`src/rtl/alu_pkg.sv`:
```
// Shared ALU definitions: opcode encoding, legal opcode bytes and the
// command-unpacker FSM states.
package alu_pkg;

  typedef enum logic [1:0] {
    OP_ADD = 2'd0,
    OP_MUL = 2'd1,
    OP_DIV = 2'd2
  } opcode_t;

  localparam logic [7:0] OPB_ADD = 8'h00;
  localparam logic [7:0] OPB_MUL = 8'h01;
  localparam logic [7:0] OPB_DIV = 8'h02;

  typedef enum logic [1:0] {
    S_OP,
    S_A,
    S_B,
    S_EMIT
  } unpack_state_t;

  function automatic logic is_legal_op(input logic [7:0] b);
    return (b == OPB_ADD) || (b == OPB_MUL) || (b == OPB_DIV);
  endfunction

endpackage

```
`src/rtl/alu_cmd_unpack_if.sv`:
```
// Byte-stream input and assembled-command output of the ALU command unpacker.
interface alu_cmd_unpack_if
  import alu_pkg::*;
#(
  parameter int width_p = 32
);
  logic               valid_i;
  logic [7:0]         data_i;
  logic               ready_o;
  logic               ready_i;
  logic               valid_o;
  opcode_t            opcode_o;
  logic [width_p-1:0] operand_a_o;
  logic [width_p-1:0] operand_b_o;
  logic               error_o;

  modport slave (
    input  valid_i, data_i, ready_i,
    output ready_o, valid_o, opcode_o, operand_a_o, operand_b_o, error_o
  );

  modport master (
    output valid_i, data_i, ready_i,
    input  ready_o, valid_o, opcode_o, operand_a_o, operand_b_o, error_o
  );
endinterface

```
`src/rtl/alu_cmd_unpack.sv`:
```
// Assembles UART bytes into {opcode, A, B} commands (operands little-endian)
// and hands them to the ALU over a registered valid/ready interface.
module alu_cmd_unpack
  import alu_pkg::*;
#(
  parameter int width_p = 32
) (
  input  logic             clk_i,
  input  logic             reset_i,
  alu_cmd_unpack_if.slave  bus
);

  localparam int NB = width_p / 8;
  localparam int CW = (NB > 1) ? $clog2(NB) : 1;
  localparam logic [CW-1:0] LAST = CW'(NB - 1);

  unpack_state_t      r_state, w_state_nxt;
  logic [CW-1:0]      r_cnt;
  logic               r_valid, r_err;
  opcode_t            r_opcode;
  logic [width_p-1:0] r_a, r_b;

  logic w_ready, w_accept, w_last, w_legal;
  logic w_lat_op, w_wr_a, w_wr_b, w_err, w_set_vld, w_clr_vld, w_cnt_clr, w_cnt_inc;

  assign w_ready  = (r_state != S_EMIT) | bus.ready_i;
  assign w_accept = bus.valid_i & w_ready;
  assign w_last   = (r_cnt == LAST);
  assign w_legal  = is_legal_op(bus.data_i);

  always_ff @(posedge clk_i or posedge reset_i) begin
    if (reset_i) r_state <= S_OP;
    else         r_state <= w_state_nxt;
  end

  always_comb begin
    w_state_nxt = r_state;
    w_lat_op    = 1'b0;
    w_wr_a      = 1'b0;
    w_wr_b      = 1'b0;
    w_err       = 1'b0;
    w_set_vld   = 1'b0;
    w_clr_vld   = 1'b0;
    w_cnt_clr   = 1'b0;
    w_cnt_inc   = 1'b0;
    case (r_state)
      S_OP: begin
        if (w_accept) begin
          if (w_legal) begin
            w_lat_op    = 1'b1;
            w_cnt_clr   = 1'b1;
            w_state_nxt = S_A;
          end else begin
            w_err = 1'b1;
          end
        end
      end
      S_A: begin
        if (w_accept) begin
          w_wr_a = 1'b1;
          if (w_last) begin
            w_cnt_clr   = 1'b1;
            w_state_nxt = S_B;
          end else begin
            w_cnt_inc = 1'b1;
          end
        end
      end
      S_B: begin
        if (w_accept) begin
          w_wr_b = 1'b1;
          if (w_last) begin
            w_cnt_clr   = 1'b1;
            w_set_vld   = 1'b1;
            w_state_nxt = S_EMIT;
          end else begin
            w_cnt_inc = 1'b1;
          end
        end
      end
      S_EMIT: begin
        // The byte arriving alongside the output handshake is the next opcode.
        if (bus.ready_i) begin
          w_clr_vld   = 1'b1;
          w_state_nxt = S_OP;
          if (w_accept) begin
            if (w_legal) begin
              w_lat_op    = 1'b1;
              w_cnt_clr   = 1'b1;
              w_state_nxt = S_A;
            end else begin
              w_err = 1'b1;
            end
          end
        end
      end
      default: w_state_nxt = S_OP;
    endcase
  end

  always_ff @(posedge clk_i or posedge reset_i) begin
    if (reset_i) begin
      r_cnt    <= '0;
      r_valid  <= 1'b0;
      r_err    <= 1'b0;
      r_opcode <= OP_ADD;
      r_a      <= '0;
      r_b      <= '0;
    end else begin
      r_err <= w_err;
      if (w_set_vld)      r_valid <= 1'b1;
      else if (w_clr_vld) r_valid <= 1'b0;
      if (w_cnt_clr)      r_cnt <= '0;
      else if (w_cnt_inc) r_cnt <= r_cnt + 1'b1;
      if (w_lat_op) r_opcode <= opcode_t'(bus.data_i[1:0]);
      // Lanes are overwritten in place; no clear is needed between packets.
      if (w_wr_a) r_a[{r_cnt, 3'b000} +: 8] <= bus.data_i;
      if (w_wr_b) r_b[{r_cnt, 3'b000} +: 8] <= bus.data_i;
    end
  end

  assign bus.ready_o     = w_ready;
  assign bus.valid_o     = r_valid;
  assign bus.opcode_o    = r_opcode;
  assign bus.operand_a_o = r_a;
  assign bus.operand_b_o = r_b;
  assign bus.error_o     = r_err;

endmodule

```
`src/flat_wrapper.sv`:
```
// flat-port wrapper written by rule: the top's interface ports become plain ports
module alu_cmd_unpack_flat import alu_pkg::*;
#(
  parameter int width_p = 32
)
  (clk_i, reset_i, bus_valid_i, bus_data_i, bus_ready_i, bus_ready_o, bus_valid_o, bus_opcode_o, bus_operand_a_o, bus_operand_b_o, bus_error_o);
  alu_cmd_unpack_if #(.width_p(width_p)) bus_i ();
  input  logic clk_i;
  input  logic reset_i;
  input wire logic [$bits(bus_i.valid_i)-1:0] bus_valid_i;
  input wire logic [$bits(bus_i.data_i)-1:0] bus_data_i;
  input wire logic [$bits(bus_i.ready_i)-1:0] bus_ready_i;
  output wire logic [$bits(bus_i.ready_o)-1:0] bus_ready_o;
  output wire logic [$bits(bus_i.valid_o)-1:0] bus_valid_o;
  output wire logic [$bits(bus_i.opcode_o)-1:0] bus_opcode_o;
  output wire logic [$bits(bus_i.operand_a_o)-1:0] bus_operand_a_o;
  output wire logic [$bits(bus_i.operand_b_o)-1:0] bus_operand_b_o;
  output wire logic [$bits(bus_i.error_o)-1:0] bus_error_o;
  assign bus_i.valid_i = bus_valid_i;
  assign bus_i.data_i = bus_data_i;
  assign bus_i.ready_i = bus_ready_i;
  assign bus_ready_o = bus_i.ready_o;
  assign bus_valid_o = bus_i.valid_o;
  assign bus_opcode_o = bus_i.opcode_o;
  assign bus_operand_a_o = bus_i.operand_a_o;
  assign bus_operand_b_o = bus_i.operand_b_o;
  assign bus_error_o = bus_i.error_o;
  alu_cmd_unpack #(.width_p(width_p)) u_core (.clk_i(clk_i), .reset_i(reset_i), .bus(bus_i));
endmodule
```
`config.mk`:
```
export PLATFORM = ihp-sg13g2
export DESIGN_NAME = alu_cmd_unpack_flat
export DESIGN_NICKNAME = d
export VERILOG_FILES = /design/src/rtl/alu_pkg.sv /design/src/rtl/alu_cmd_unpack_if.sv /design/src/rtl/alu_cmd_unpack.sv /design/src/flat_wrapper.sv
export SDC_FILE = /design/constraint.sdc
export NUM_CORES = 1
export LEC_CHECK = 0
export BUFFER_PORTS_ARGS = -buffer_cell sg13g2_buf_2
export CORE_MARGIN = 20
export CORE_UTILIZATION = 57
export CTS_CLUSTER_DIAMETER = 80
export DETAILED_ROUTE_END_ITERATION = 10
export HOLD_SLACK_MARGIN = 0.06
export PLACE_DENSITY = 0.87
export SLEW_MARGIN = 20
export SYNTH_ARGS = -nofsm -noshare
export SYNTH_HDL_FRONTEND = slang
export SYNTH_SLANG_ARGS = --single-unit
```
`constraint.sdc`:
```
create_clock -name clk_i -period 2.7 [get_ports clk_i]
set_input_delay 0 -clock clk_i [delete_from_list [all_inputs] [get_ports clk_i]]
set_output_delay 0 -clock clk_i [all_outputs]
set_load 0.05 [all_outputs]
```
==> reports/metrics.yaml, run 1 <==
logic_synthesis:
  ys_ff_latch: 72
  yosys.area.top_type_share: 0.648
  ys_warn_count: 1
  synth_nets: 215
  syn_area_per_cell_um2: 26.8
  synth_area_um2: 5440
  synth_top_area_cell: "dfrbpq_1"
  syn_inst: 203
  synth_area_leaders: "dfrbpq_1 (65%), mux2_1 (22%), nor3_2 (1.8%)"
  synth_cell_type_count: 27
  ys_seq_area_frac: 0.648
outcome:
  outcome: "finished with violations"
  violations: "fanout limit"
floorplan:
  core_area_um2: 9210
  dieHeight_um: 138
  die-width_um: 138
  num_rows: 25
  io_pins: 81
  initial_core_util: 0.591
  dieArea_um2: 19000
  num_tap_cells: 0
final_layout:
  ff_latch_area_um2: 3530
  finalCoreUtilization: 0.737
  fillers: 350
  fin_nets: 336
  multi_input_area_um2: 1680
  final_cells: 330
  fin_area_um2: 6780
  diodes: 0
  area.growth.synth_to_final_pct: 24.6
  drive_gt1_frac: 0.324
place:
  placed_cell_area_um2: 6130
  post-place-cells: 292
  dp_hpwl_um: 8100
  globalplace.congestion: 0.565
  io_buffers: 80
sta:
  finalSetupViolCount: 0
  drv_fanout: 1
  fin_crit_ns: 1.90
  fmax_mhz: 525
  rsz0062_at_grt: "false"
  drv_slew: 0
  relSlewSlack: 0.831
  post-route-period-util: 0.705
  finalSetupTns_ns: 0
  finalHoldViolCount: 0
  worst_slew_pin_slew_ns: 0.424
  fin_skew_ns: 0.00691
clock_tree:
  cts_sinks: 72
  cts_root_buffer: "buf_4"
  cts_made_buffers: 17
  clockBufferDepth: 2
  path_clk_slew_ns: 0.04
  h-tree-depth: 4
  ctsResizeCount: 0
  clkLatencyLatePin_ns: 0.34
  tritoncts: "done"
global_route:
  antenna_found_initial: 0
  grt_max_degree: 17
  first_global_vias: 2141
  overflow: 0
  gr-usage-all-layers: 0.0797
  grt_pass1_wl_um: 16100
critical_path:
  timing.rr.start: "u_core.r_state[0]"
  cp_max_fo: 3
  critPathRequiredTime_ns: 2.92
  worstSetupEndpointType: "register"
  arrival_ns: 2.12
  startpoint: "bus_data_i[7]"
  worst_setup_path_start_kind: "input pin"
  worstSetupPathType: "in2reg"
routing:
  dr_total_vias: 1951
  initialDrtViolationCount: 107
  antenna_left: 0
  first_pass_iters: 4
  drt-total-wl_um: 10800
  drc_errors: 0
  wire_per_inst_um: 32.6
  viasPerCell: 5.91
power_and_ir_drop:
  p_leak_nw: 210
  p_per_area_nw_per_um2: 651
  ir_drop_mv: 6.52
  total_power_mw: 4.41
hold_path:
  min_path_type: "in2reg"
  worstHoldStart: "bus_data_i[3]"
job:
  maxCapViolCount: 0
-- per-stage QoR --
stage | worst slack, ns | hold slack (ns)
after detailed placement | 1.33 | 0.201
after global routing | 0.715 | 0.0724
final | 0.796 | 0.0877
after global placement | 1.40 | 0.195
after CTS | 0.808 | 0.0677
after floorplan | 1.24 | 0.0865
-- area by class of cell --
type                            count  share of cell area
Timing Repair Buffer              117               0.164
Inverter                            5             0.00428
Clock buffer                       17              0.0578
Multi-Input combinational cell    111               0.247
Sequential cell                    72               0.520
Clock inverter                      8             0.00642
-- cells by family (layout without fill, tap and decap cells) --
group,after synthesis,count (layout),share of synthesized area
DFF,72,72,0.648
buffers and inverters,20,147,0.0433
xor gates and xnor gates,1,1,0.00267
and+or+nand+nor,35,35,0.0694
muxes,66,66,0.220
AOI/OAI and AO/OA,9,9,0.0163
-- routing by layer --
metal   global-route usage  up-vias  wire length [µm]
Metal5                   0        -                 0
Metal4                   0        0               141
Metal3               0.131       28              5010
Metal2               0.195      907              5620
Metal1                   -     1016                 -
-- Yosys cell counts --
library cell,n
a21o_1,2
a21oi_1,5
and2_1,4
and3_1,1
buf_1,4
buf_16,1
buf_2,4
buf_4,5
buf_8,1
dfrbpq_1,72
inv_1,4
inv_2,1
mux2_1,66
nand2_1,6
nand3_1,4
nand3b_1,2
nand4_1,2
nor2_1,3
nor2_2,1
nor2b_1,1
nor3_2,6
nor4_1,1
nor4_2,1
o21ai_1,2
or2_1,2
or2_2,1
xor2_1,1
-- state kept, by name (all words and copies together), names as in the netlist --
name	count
u_core.bus.operand_a_o	32
u_core.bus.operand_b_o	32
u_core.bus.opcode_o	2
u_core.r_cnt	2
u_core.r_state	2
u_core.bus.error_o	1
u_core.bus.valid_o	1
-- cell usage in the layout, fill, tap and decap left out, drive strengths merged, types with 2 or more instances in the layout --
cell type / instances
or2: 3
mux2: 66
and2: 4
nor3: 6
dlygate4sd3: 13
o21ai: 2
a21o: 2
buf: 121
nand3: 4
nor2: 4
nand4: 2
nand3b: 2
a21oi: 5
nor4: 2
dfrbpq: 72
nand2: 6
inv: 13
-- path summary, 6_finish.rpt --
path                       slack [ns]                          to  cells past startpoint
max                              0.80             u_core.r_cnt[1]                      9
min in group asynchronous        0.37  u_core.bus.operand_a_o[18]                      3
min                              0.09  u_core.bus.operand_a_o[11]                      3
max reg2reg                      1.32  u_core.bus.operand_b_o[14]                      4
min reg2reg                      0.31          u_core.bus.valid_o                      1
max in group asynchronous        1.81  u_core.bus.operand_b_o[26]                      5
-- worst max-delay path: stages --
cell and delay, ns:
dlygate4sd3_1 0.36, buf_2 0.09, nor4_2 0.12, dlygate4sd3_1 0.39, nand3_1 0.15, dlygate4sd3_1 0.45, o21ai_1 0.10, dlygate4sd3_1 0.39
nand3_1 0.06
-- repair_timing --
action	CTS	global route
endpoints found under the setup margin	0	0
setup buffers	0	0
endpoints found under the hold margin	22	0
hold buffers	13	0
-- where the power goes --
part	internal, mW	total, mW	switching, mW
combinational	0.518	1.48	0.959
clock	0.455	0.740	0.285
sequential	2.04	2.20	0.156
total	3.01	4.41	1.40
Note: power is estimated with default switching activity, not from simulation.
==> inputs of run 2 (changes only) <==
--- a/config.mk
+++ b/config.mk
@@ -5,13 +5,14 @@
 export SDC_FILE = /design/constraint.sdc
 export NUM_CORES = 1
 export LEC_CHECK = 0
+export ABC_AREA = 1
 export BUFFER_PORTS_ARGS = -buffer_cell sg13g2_buf_2
 export CORE_MARGIN = 20
-export CORE_UTILIZATION = 57
+export CORE_UTILIZATION = 53
 export CTS_CLUSTER_DIAMETER = 80
 export DETAILED_ROUTE_END_ITERATION = 10
 export HOLD_SLACK_MARGIN = 0.06
-export PLACE_DENSITY = 0.87
+export PLACE_DENSITY = 0.81
 export SLEW_MARGIN = 20
 export SYNTH_ARGS = -nofsm -noshare
 export SYNTH_HDL_FRONTEND = slang
==> constraint.sdc (replaced) <==
create_clock -name clk_i -period 1.8 [get_ports clk_i]
set_input_delay 0 -clock clk_i [delete_from_list [all_inputs] [get_ports clk_i]]
set_output_delay 0 -clock clk_i [all_outputs]
set_load 0.05 [all_outputs]
==> reports/metrics.yaml, run 2 <==
critical_path:
  startpoint: "u_core.r_state[0]"
  cpMostUsedCell: "buf_1"
  worstSetupEndpointType: "register"
  arrival_ns: 1.47
  worst_setup_path_start_kind: "register"
  slowest_stage: "dfrbpq_1"
  path_cells: "nor2b_2 -> nand2_2 -> nor2_2 -> buf_1 -> buf_1 -> nor2_1 -> a21oi_1"
  slowest_delay_ns: 0.24
  ff2ff_path_depth: 7
  regToRegSetupSlack_ns: 0.53
  critPathRequiredTime_ns: 2.00
  r2r_end: "u_core.bus.operand_a_o[6]"
  worstSetupPathType: "reg2reg"
  crit_end: "u_core.bus.operand_a_o[6]"
  timing.rr.start: "u_core.r_state[0]"
  cp_max_fo: 8
sta:
  drv_slew: 0
  finalSetupViolCount: 0
  post-route-period-util: 0.706
  fin_crit_ns: 1.27
  fin_skew_ns: 0.00431
  finalSetupTns_ns: 0
  finalHoldViolCount: 0
  worst_slew_pin_slew_ns: 0.288
  rsz0062_at_grt: "false"
  relSlewSlack: 0.885
  fmax_mhz: 787
  drv_fanout: 1
logic_synthesis:
  ys_seq_area_frac: 0.642
  syn_inst: 285
  ys_warn_count: 1
  muxShareOfSynthArea: 0
  synth.most_common_cell: "dfrbpq_1"
  synth-simple-area-share: 0.169
  ys.flop_type: "dfrbpq_1"
  synth_comb_area_leader: "simple AND/OR/NAND/NOR gates"
  synth_area_um2: 5500
  synth_nets: 297
  syn_area_per_cell_um2: 19.3
  synth_area_leaders: "dfrbpq_1 (64%), nor2_1 (9.4%), a21oi_1 (8.9%)"
  synth_cell_type_count: 17
  synth_top_area_cell: "dfrbpq_1"
  synth_compound_area_frac: 0.135
  synth_common_cells: "dfrbpq_1 (72), nor2_1 (71), a21oi_1 (54)"
  ys_ff_latch: 72
  yosys.area.top_type_share: 0.642
  synth_xor_area_frac: 0.00264
place:
  globalplace.congestion: 0.533
  placed_cell_area_um2: 6250
  dp_hpwl_um: 8430
  io_buffers: 80
final_layout:
  final_cell_mix: "buf_2 (80), dfrbpq_1 (72), nor2_1 (71)"
  mostFrequentLayoutCell: "buf_2"
  drive_gt1_frac: 0.321
  diodes: 0
  fillers: 470
  fin_nets: 430
  area.growth.synth_to_final_pct: 25.2
  fin_area_um2: 6880
job:
  maxCapViolCount: 0
global_route:
  gr-usage-all-layers: 0.0805
  antenna_found_initial: 0
  overflow: 0
  grt_max_degree: 17
  grt_pass1_wl_um: 17300
  first_global_vias: 2500
floorplan:
  num_rows: 26
  core_area_um2: 9950
  dieHeight_um: 142
  dieArea_um2: 20100
  initial_core_util: 0.552
  die-width_um: 142
  io_pins: 81
  num_tap_cells: 0
clock_tree:
  cts_sinks: 72
  clockBufferDepth: 2
  clkLatencyLatePin_ns: 0.33
  cts_root_buffer: "buf_4"
  path_clk_slew_ns: 0.03
  h-tree-depth: 4
  cts_made_buffers: 17
  tritoncts: "done"
outcome:
  violations: "fanout limit"
  outcome: "finished with violations"
routing:
  drt-metal2-wl_um: 6190
  dr_total_vias: 2406
  initialDrtViolationCount: 112
  drc_errors: 0
  wl_metal3_um: 5080
  wl_metal4_um: 179
  drt-total-wl_um: 11500
  antenna_left: 0
  first_pass_iters: 4
  viasPerCell: 5.67
  wire_per_inst_um: 27.0
power_and_ir_drop:
  p_per_area_nw_per_um2: 1060
  ir_drop_mv: 11.2
  p_leak_nw: 242
hold_path:
  min_path_type: "in2reg"
run 2: changes by cell type after synthesis, sizes merged, moves of 3 or more:
cell | before | now
a21oi | 5 | 70
buf | 15 | 8
and2 | 4 | 0
nor3 | 6 | 1
nand2 | 6 | 17
inv | 5 | 17
nor2 | 4 | 90
mux2 | 66 | 0
or2 | 3 | 0
run 2: routing by layer:
metal / track usage / vias up / share of wire
Metal2: 0.205 / 1110 / 0.54
Metal4: 0 / 0 / 0.016
Metal3: 0.127 / 30 / 0.44
Metal1: - / 1266 / -
Metal5: 0 / - / 0
run 2: timing repair:
item,in CTS,in global routing
setup buffers,0,0
hold buffers,12,0
gates resized for setup,0,0
endpoints found under the hold margin,41,0
run 2: kinds of logic (layout without fill, tap and decap cells):
group / Yosys count / count (layout)
compound gates: 72 / 72
buf+inv: 25 / 164
xor+xnor: 1 / 1
simple gates: 115 / 115
flops: 72 / 72
run 2: report_power, final:
group / switching, mW / internal (mW) / total [mW]
combinational: 1.91 / 0.769 / 2.67
clock: 0.426 / 0.682 / 1.11
sequential: 0.297 / 3.23 / 3.52
run 2: final cells by class:
class                           instances  area, µm²  area share
Sequential cell                        72       3530       0.512
Inverter                               17       98.0      0.0142
Multi-Input combinational cell        188       1680       0.245
Clock buffer                           17        392      0.0569
Timing Repair Buffer                  122       1140       0.166
Clock inverter                          8       43.5     0.00633
run 2: worst min path at each step:
stage	from	end	slack, ns	depth (start not counted)
floorplan	bus_valid_i	u_core.bus.error_o	0.11	2
detailed placement	bus_valid_i	u_core.bus.error_o	0.23	3
CTS	bus_data_i[1]	u_core.bus.operand_b_o[1]	0.29	4
global route	bus_data_i[1]	u_core.bus.operand_b_o[1]	0.29	4
finish	bus_data_i[1]	u_core.bus.operand_b_o[1]	0.30	4
global placement	bus_valid_i	u_core.bus.error_o	0.21	3
run 2: critical path, delay by kind of cell, from the launching register on:
| family | cells | cell delay, ns |
|---|---|---|
| compound gates | 1 | 0.07 |
| buf+inv | 2 | 0.37 |
| flops | 1 | 0.24 |
| simple gates | 4 | 0.46 |
run 2: per-stage QoR:
stage / worst slack [ns] / power (mW) / cells / hold WS, ns / utilization
6_report: 0.529 / 7.31 / 424 / 0.300 / 0.692
5_1_grt: 0.440 / 7.63 / 424 / 0.290 / 0.692
4_1_cts: 0.544 / 7.35 / 424 / 0.291 / 0.692
3_5_place_dp: 0.541 / 6.22 / 387 / 0.225 / 0.628
3_3_place_gp: 0.631 / 6.15 / 387 / 0.215 / 0.628
2_1_floorplan: 0.338 / 5.41 / 285 / 0.114 / -
==> inputs of run 3 (changes only) <==
==> constraint.sdc (replaced) <==
create_clock -name clk_i -period 1.3 [get_ports clk_i]
set_input_delay 0 -clock clk_i [delete_from_list [all_inputs] [get_ports clk_i]]
set_output_delay 0 -clock clk_i [all_outputs]
set_load 0.05 [all_outputs]
==> reports/metrics.yaml, run 3 (same netlist as run 2, synthesis figures left out) <==
outcome:
  outcome: "finished with violations"
  violations: "fanout limit"
floorplan:
  dieArea_um2: 20100
  core_area_um2: 9950
  num_rows: 26
  num_tap_cells: 0
  die-width_um: 142
  io_pins: 81
  dieHeight_um: 142
  initial_core_util: 0.552
critical_path:
  cp_max_fo: 4
  worstSetupEndpointType: "register"
  critPathRequiredTime_ns: 1.51
  slowest_delay_ns: 0.38
  worstSetupPathType: "reg2reg"
  crit_family: "simple AND/OR/NAND/NOR gates"
  worst-path-buf-inv: 1
  worst_setup_path_start_kind: "register"
  slowest_stage: "dlygate4sd3_1"
  cpMostUsedCell: "nor2_1"
  arrival_ns: 1.37
  path_cells: "nand2_1 -> nor2_1 -> nor2_1 -> nor3_1 -> dlygate4sd3_1"
clock_tree:
  clkLatencyLatePin_ns: 0.33
  clockBufferDepth: 2
  cts_made_buffers: 17
  h-tree-depth: 4
  cts_sinks: 72
  tritoncts: "done"
  cts_root_buffer: "buf_4"
  path_clk_slew_ns: 0.03
  post_cts.repair.setup_buffers: 0
final_layout:
  final_cell_mix: "buf_2 (85), dfrbpq_1 (72), nor2_1 (71)"
  drive_gt1_frac: 0.333
  fillers: 456
  mostFrequentLayoutCell: "buf_2"
  final_cells: 426
  area.growth.synth_to_final_pct: 25.7
  diodes: 0
  fin_nets: 432
routing:
  antenna_left: 0
  initialDrtViolationCount: 95
  viasPerCell: 5.66
  wire_per_inst_um: 27.0
  drc_errors: 0
  drt-total-wl_um: 11500
  dr_total_vias: 2411
  first_pass_iters: 4
sta:
  fin_crit_ns: 1.16
  finalSetupViolCount: 0
  finalHoldViolCount: 0
  relSlewSlack: 0.879
  rsz0062_at_grt: "false"
  fmax_mhz: 864
  drv_fanout: 1
  worst_slew_pin_slew_ns: 0.304
  post-route-period-util: 0.890
  finalSetupTns_ns: 0
  drv_slew: 0
  fin_skew_ns: 0.00293
global_route:
  antenna_found_initial: 0
  overflow: 0
  first_global_vias: 2525
  gr-usage-all-layers: 0.0792
  grt_max_degree: 17
  grt_pass1_wl_um: 17100
place:
  globalplace.congestion: 0.511
  io_buffers: 80
  post-place-cells: 389
  dp_hpwl_um: 8510
job:
  maxCapViolCount: 0
power_and_ir_drop:
  p_per_area_nw_per_um2: 1470
  ir_drop_mv: 19.3
  p_leak_nw: 241
hold_path:
  min_path_type: "reg2reg"
## run 3: cell count changes in the layout (fill, tap and decap cells not counted), sizes merged
cell | previous run | this run
buf | 127 | 129
## run 3: worst reg2reg max path, stage by stage, from the launching register on
cell and delay [ns]:
dfrbpq_1 0.24, nand2_1 0.13, nor2_1 0.11, nor2_1 0.08, nor3_1 0.10, dlygate4sd3_1 0.38
## run 3: final cells by class
class                      count  area [µm²]  share of cell area
clock buffer                  17         392              0.0567
clock inverter                 8        43.5             0.00630
inverter                      17        99.8              0.0144
multi-input combinational    188        1680               0.244
sequential                    72        3530               0.511
timing repair buffer         124        1160               0.168
## run 3: what timing repair did
action,CTS,global route
endpoints found under the hold margin,51,0
hold buffers,12,0
resized for setup,0,0
## run 3: layer usage
metal   vias to the layer above  GRT usage  wire, µm
Metal2                     1107      0.192      5900
Metal5                        -          0         0
Metal4                        0          0       160
Metal3                       29      0.132      5430
Metal1                     1275          -         -
## run 3: path summary, 6_finish.rpt
path / cells after the start / end / from / slack [ns]
max in group asynchronous: 5 / u_core.bus.operand_b_o[15] / reset_i / 0.49
setup reg to reg: 5 / u_core.bus.error_o / u_core.r_state[1] / 0.14
hold / removal: 2 / u_core.bus.operand_b_o[26] / u_core.bus.operand_b_o[26] / 0.30
hold reg to reg: 2 / u_core.bus.operand_b_o[26] / u_core.bus.operand_b_o[26] / 0.30
min in group asynchronous: 3 / u_core.bus.operand_b_o[18] / reset_i / 0.31
setup / recovery: 5 / u_core.bus.error_o / u_core.r_state[1] / 0.14
## run 3: power breakdown
group,switching [mW],internal (mW)
sequential,0.408,4.47
combinational,2.66,1.07
clock,0.585,0.944
## run 3: per-stage QoR
| stage | hold slack (ns) | setup WS (ns) | instance area [µm²] | utilization | power (mW) |
|---|---|---|---|---|---|
| final | 0.303 | 0.143 | 6910 | 0.694 | 10.1 |
| after global routing | 0.298 | 0.0749 | 6910 | 0.694 | 10.6 |
| after CTS | 0.299 | 0.161 | 6910 | 0.694 | 10.2 |
| after detailed placement | 0.218 | 0.193 | 6280 | 0.631 | 8.63 |
| after global placement | 0.217 | 0.256 | 6280 | 0.631 | 8.51 |
| after floorplan | 0.114 | 0.381 | 5500 | - | 7.49 |
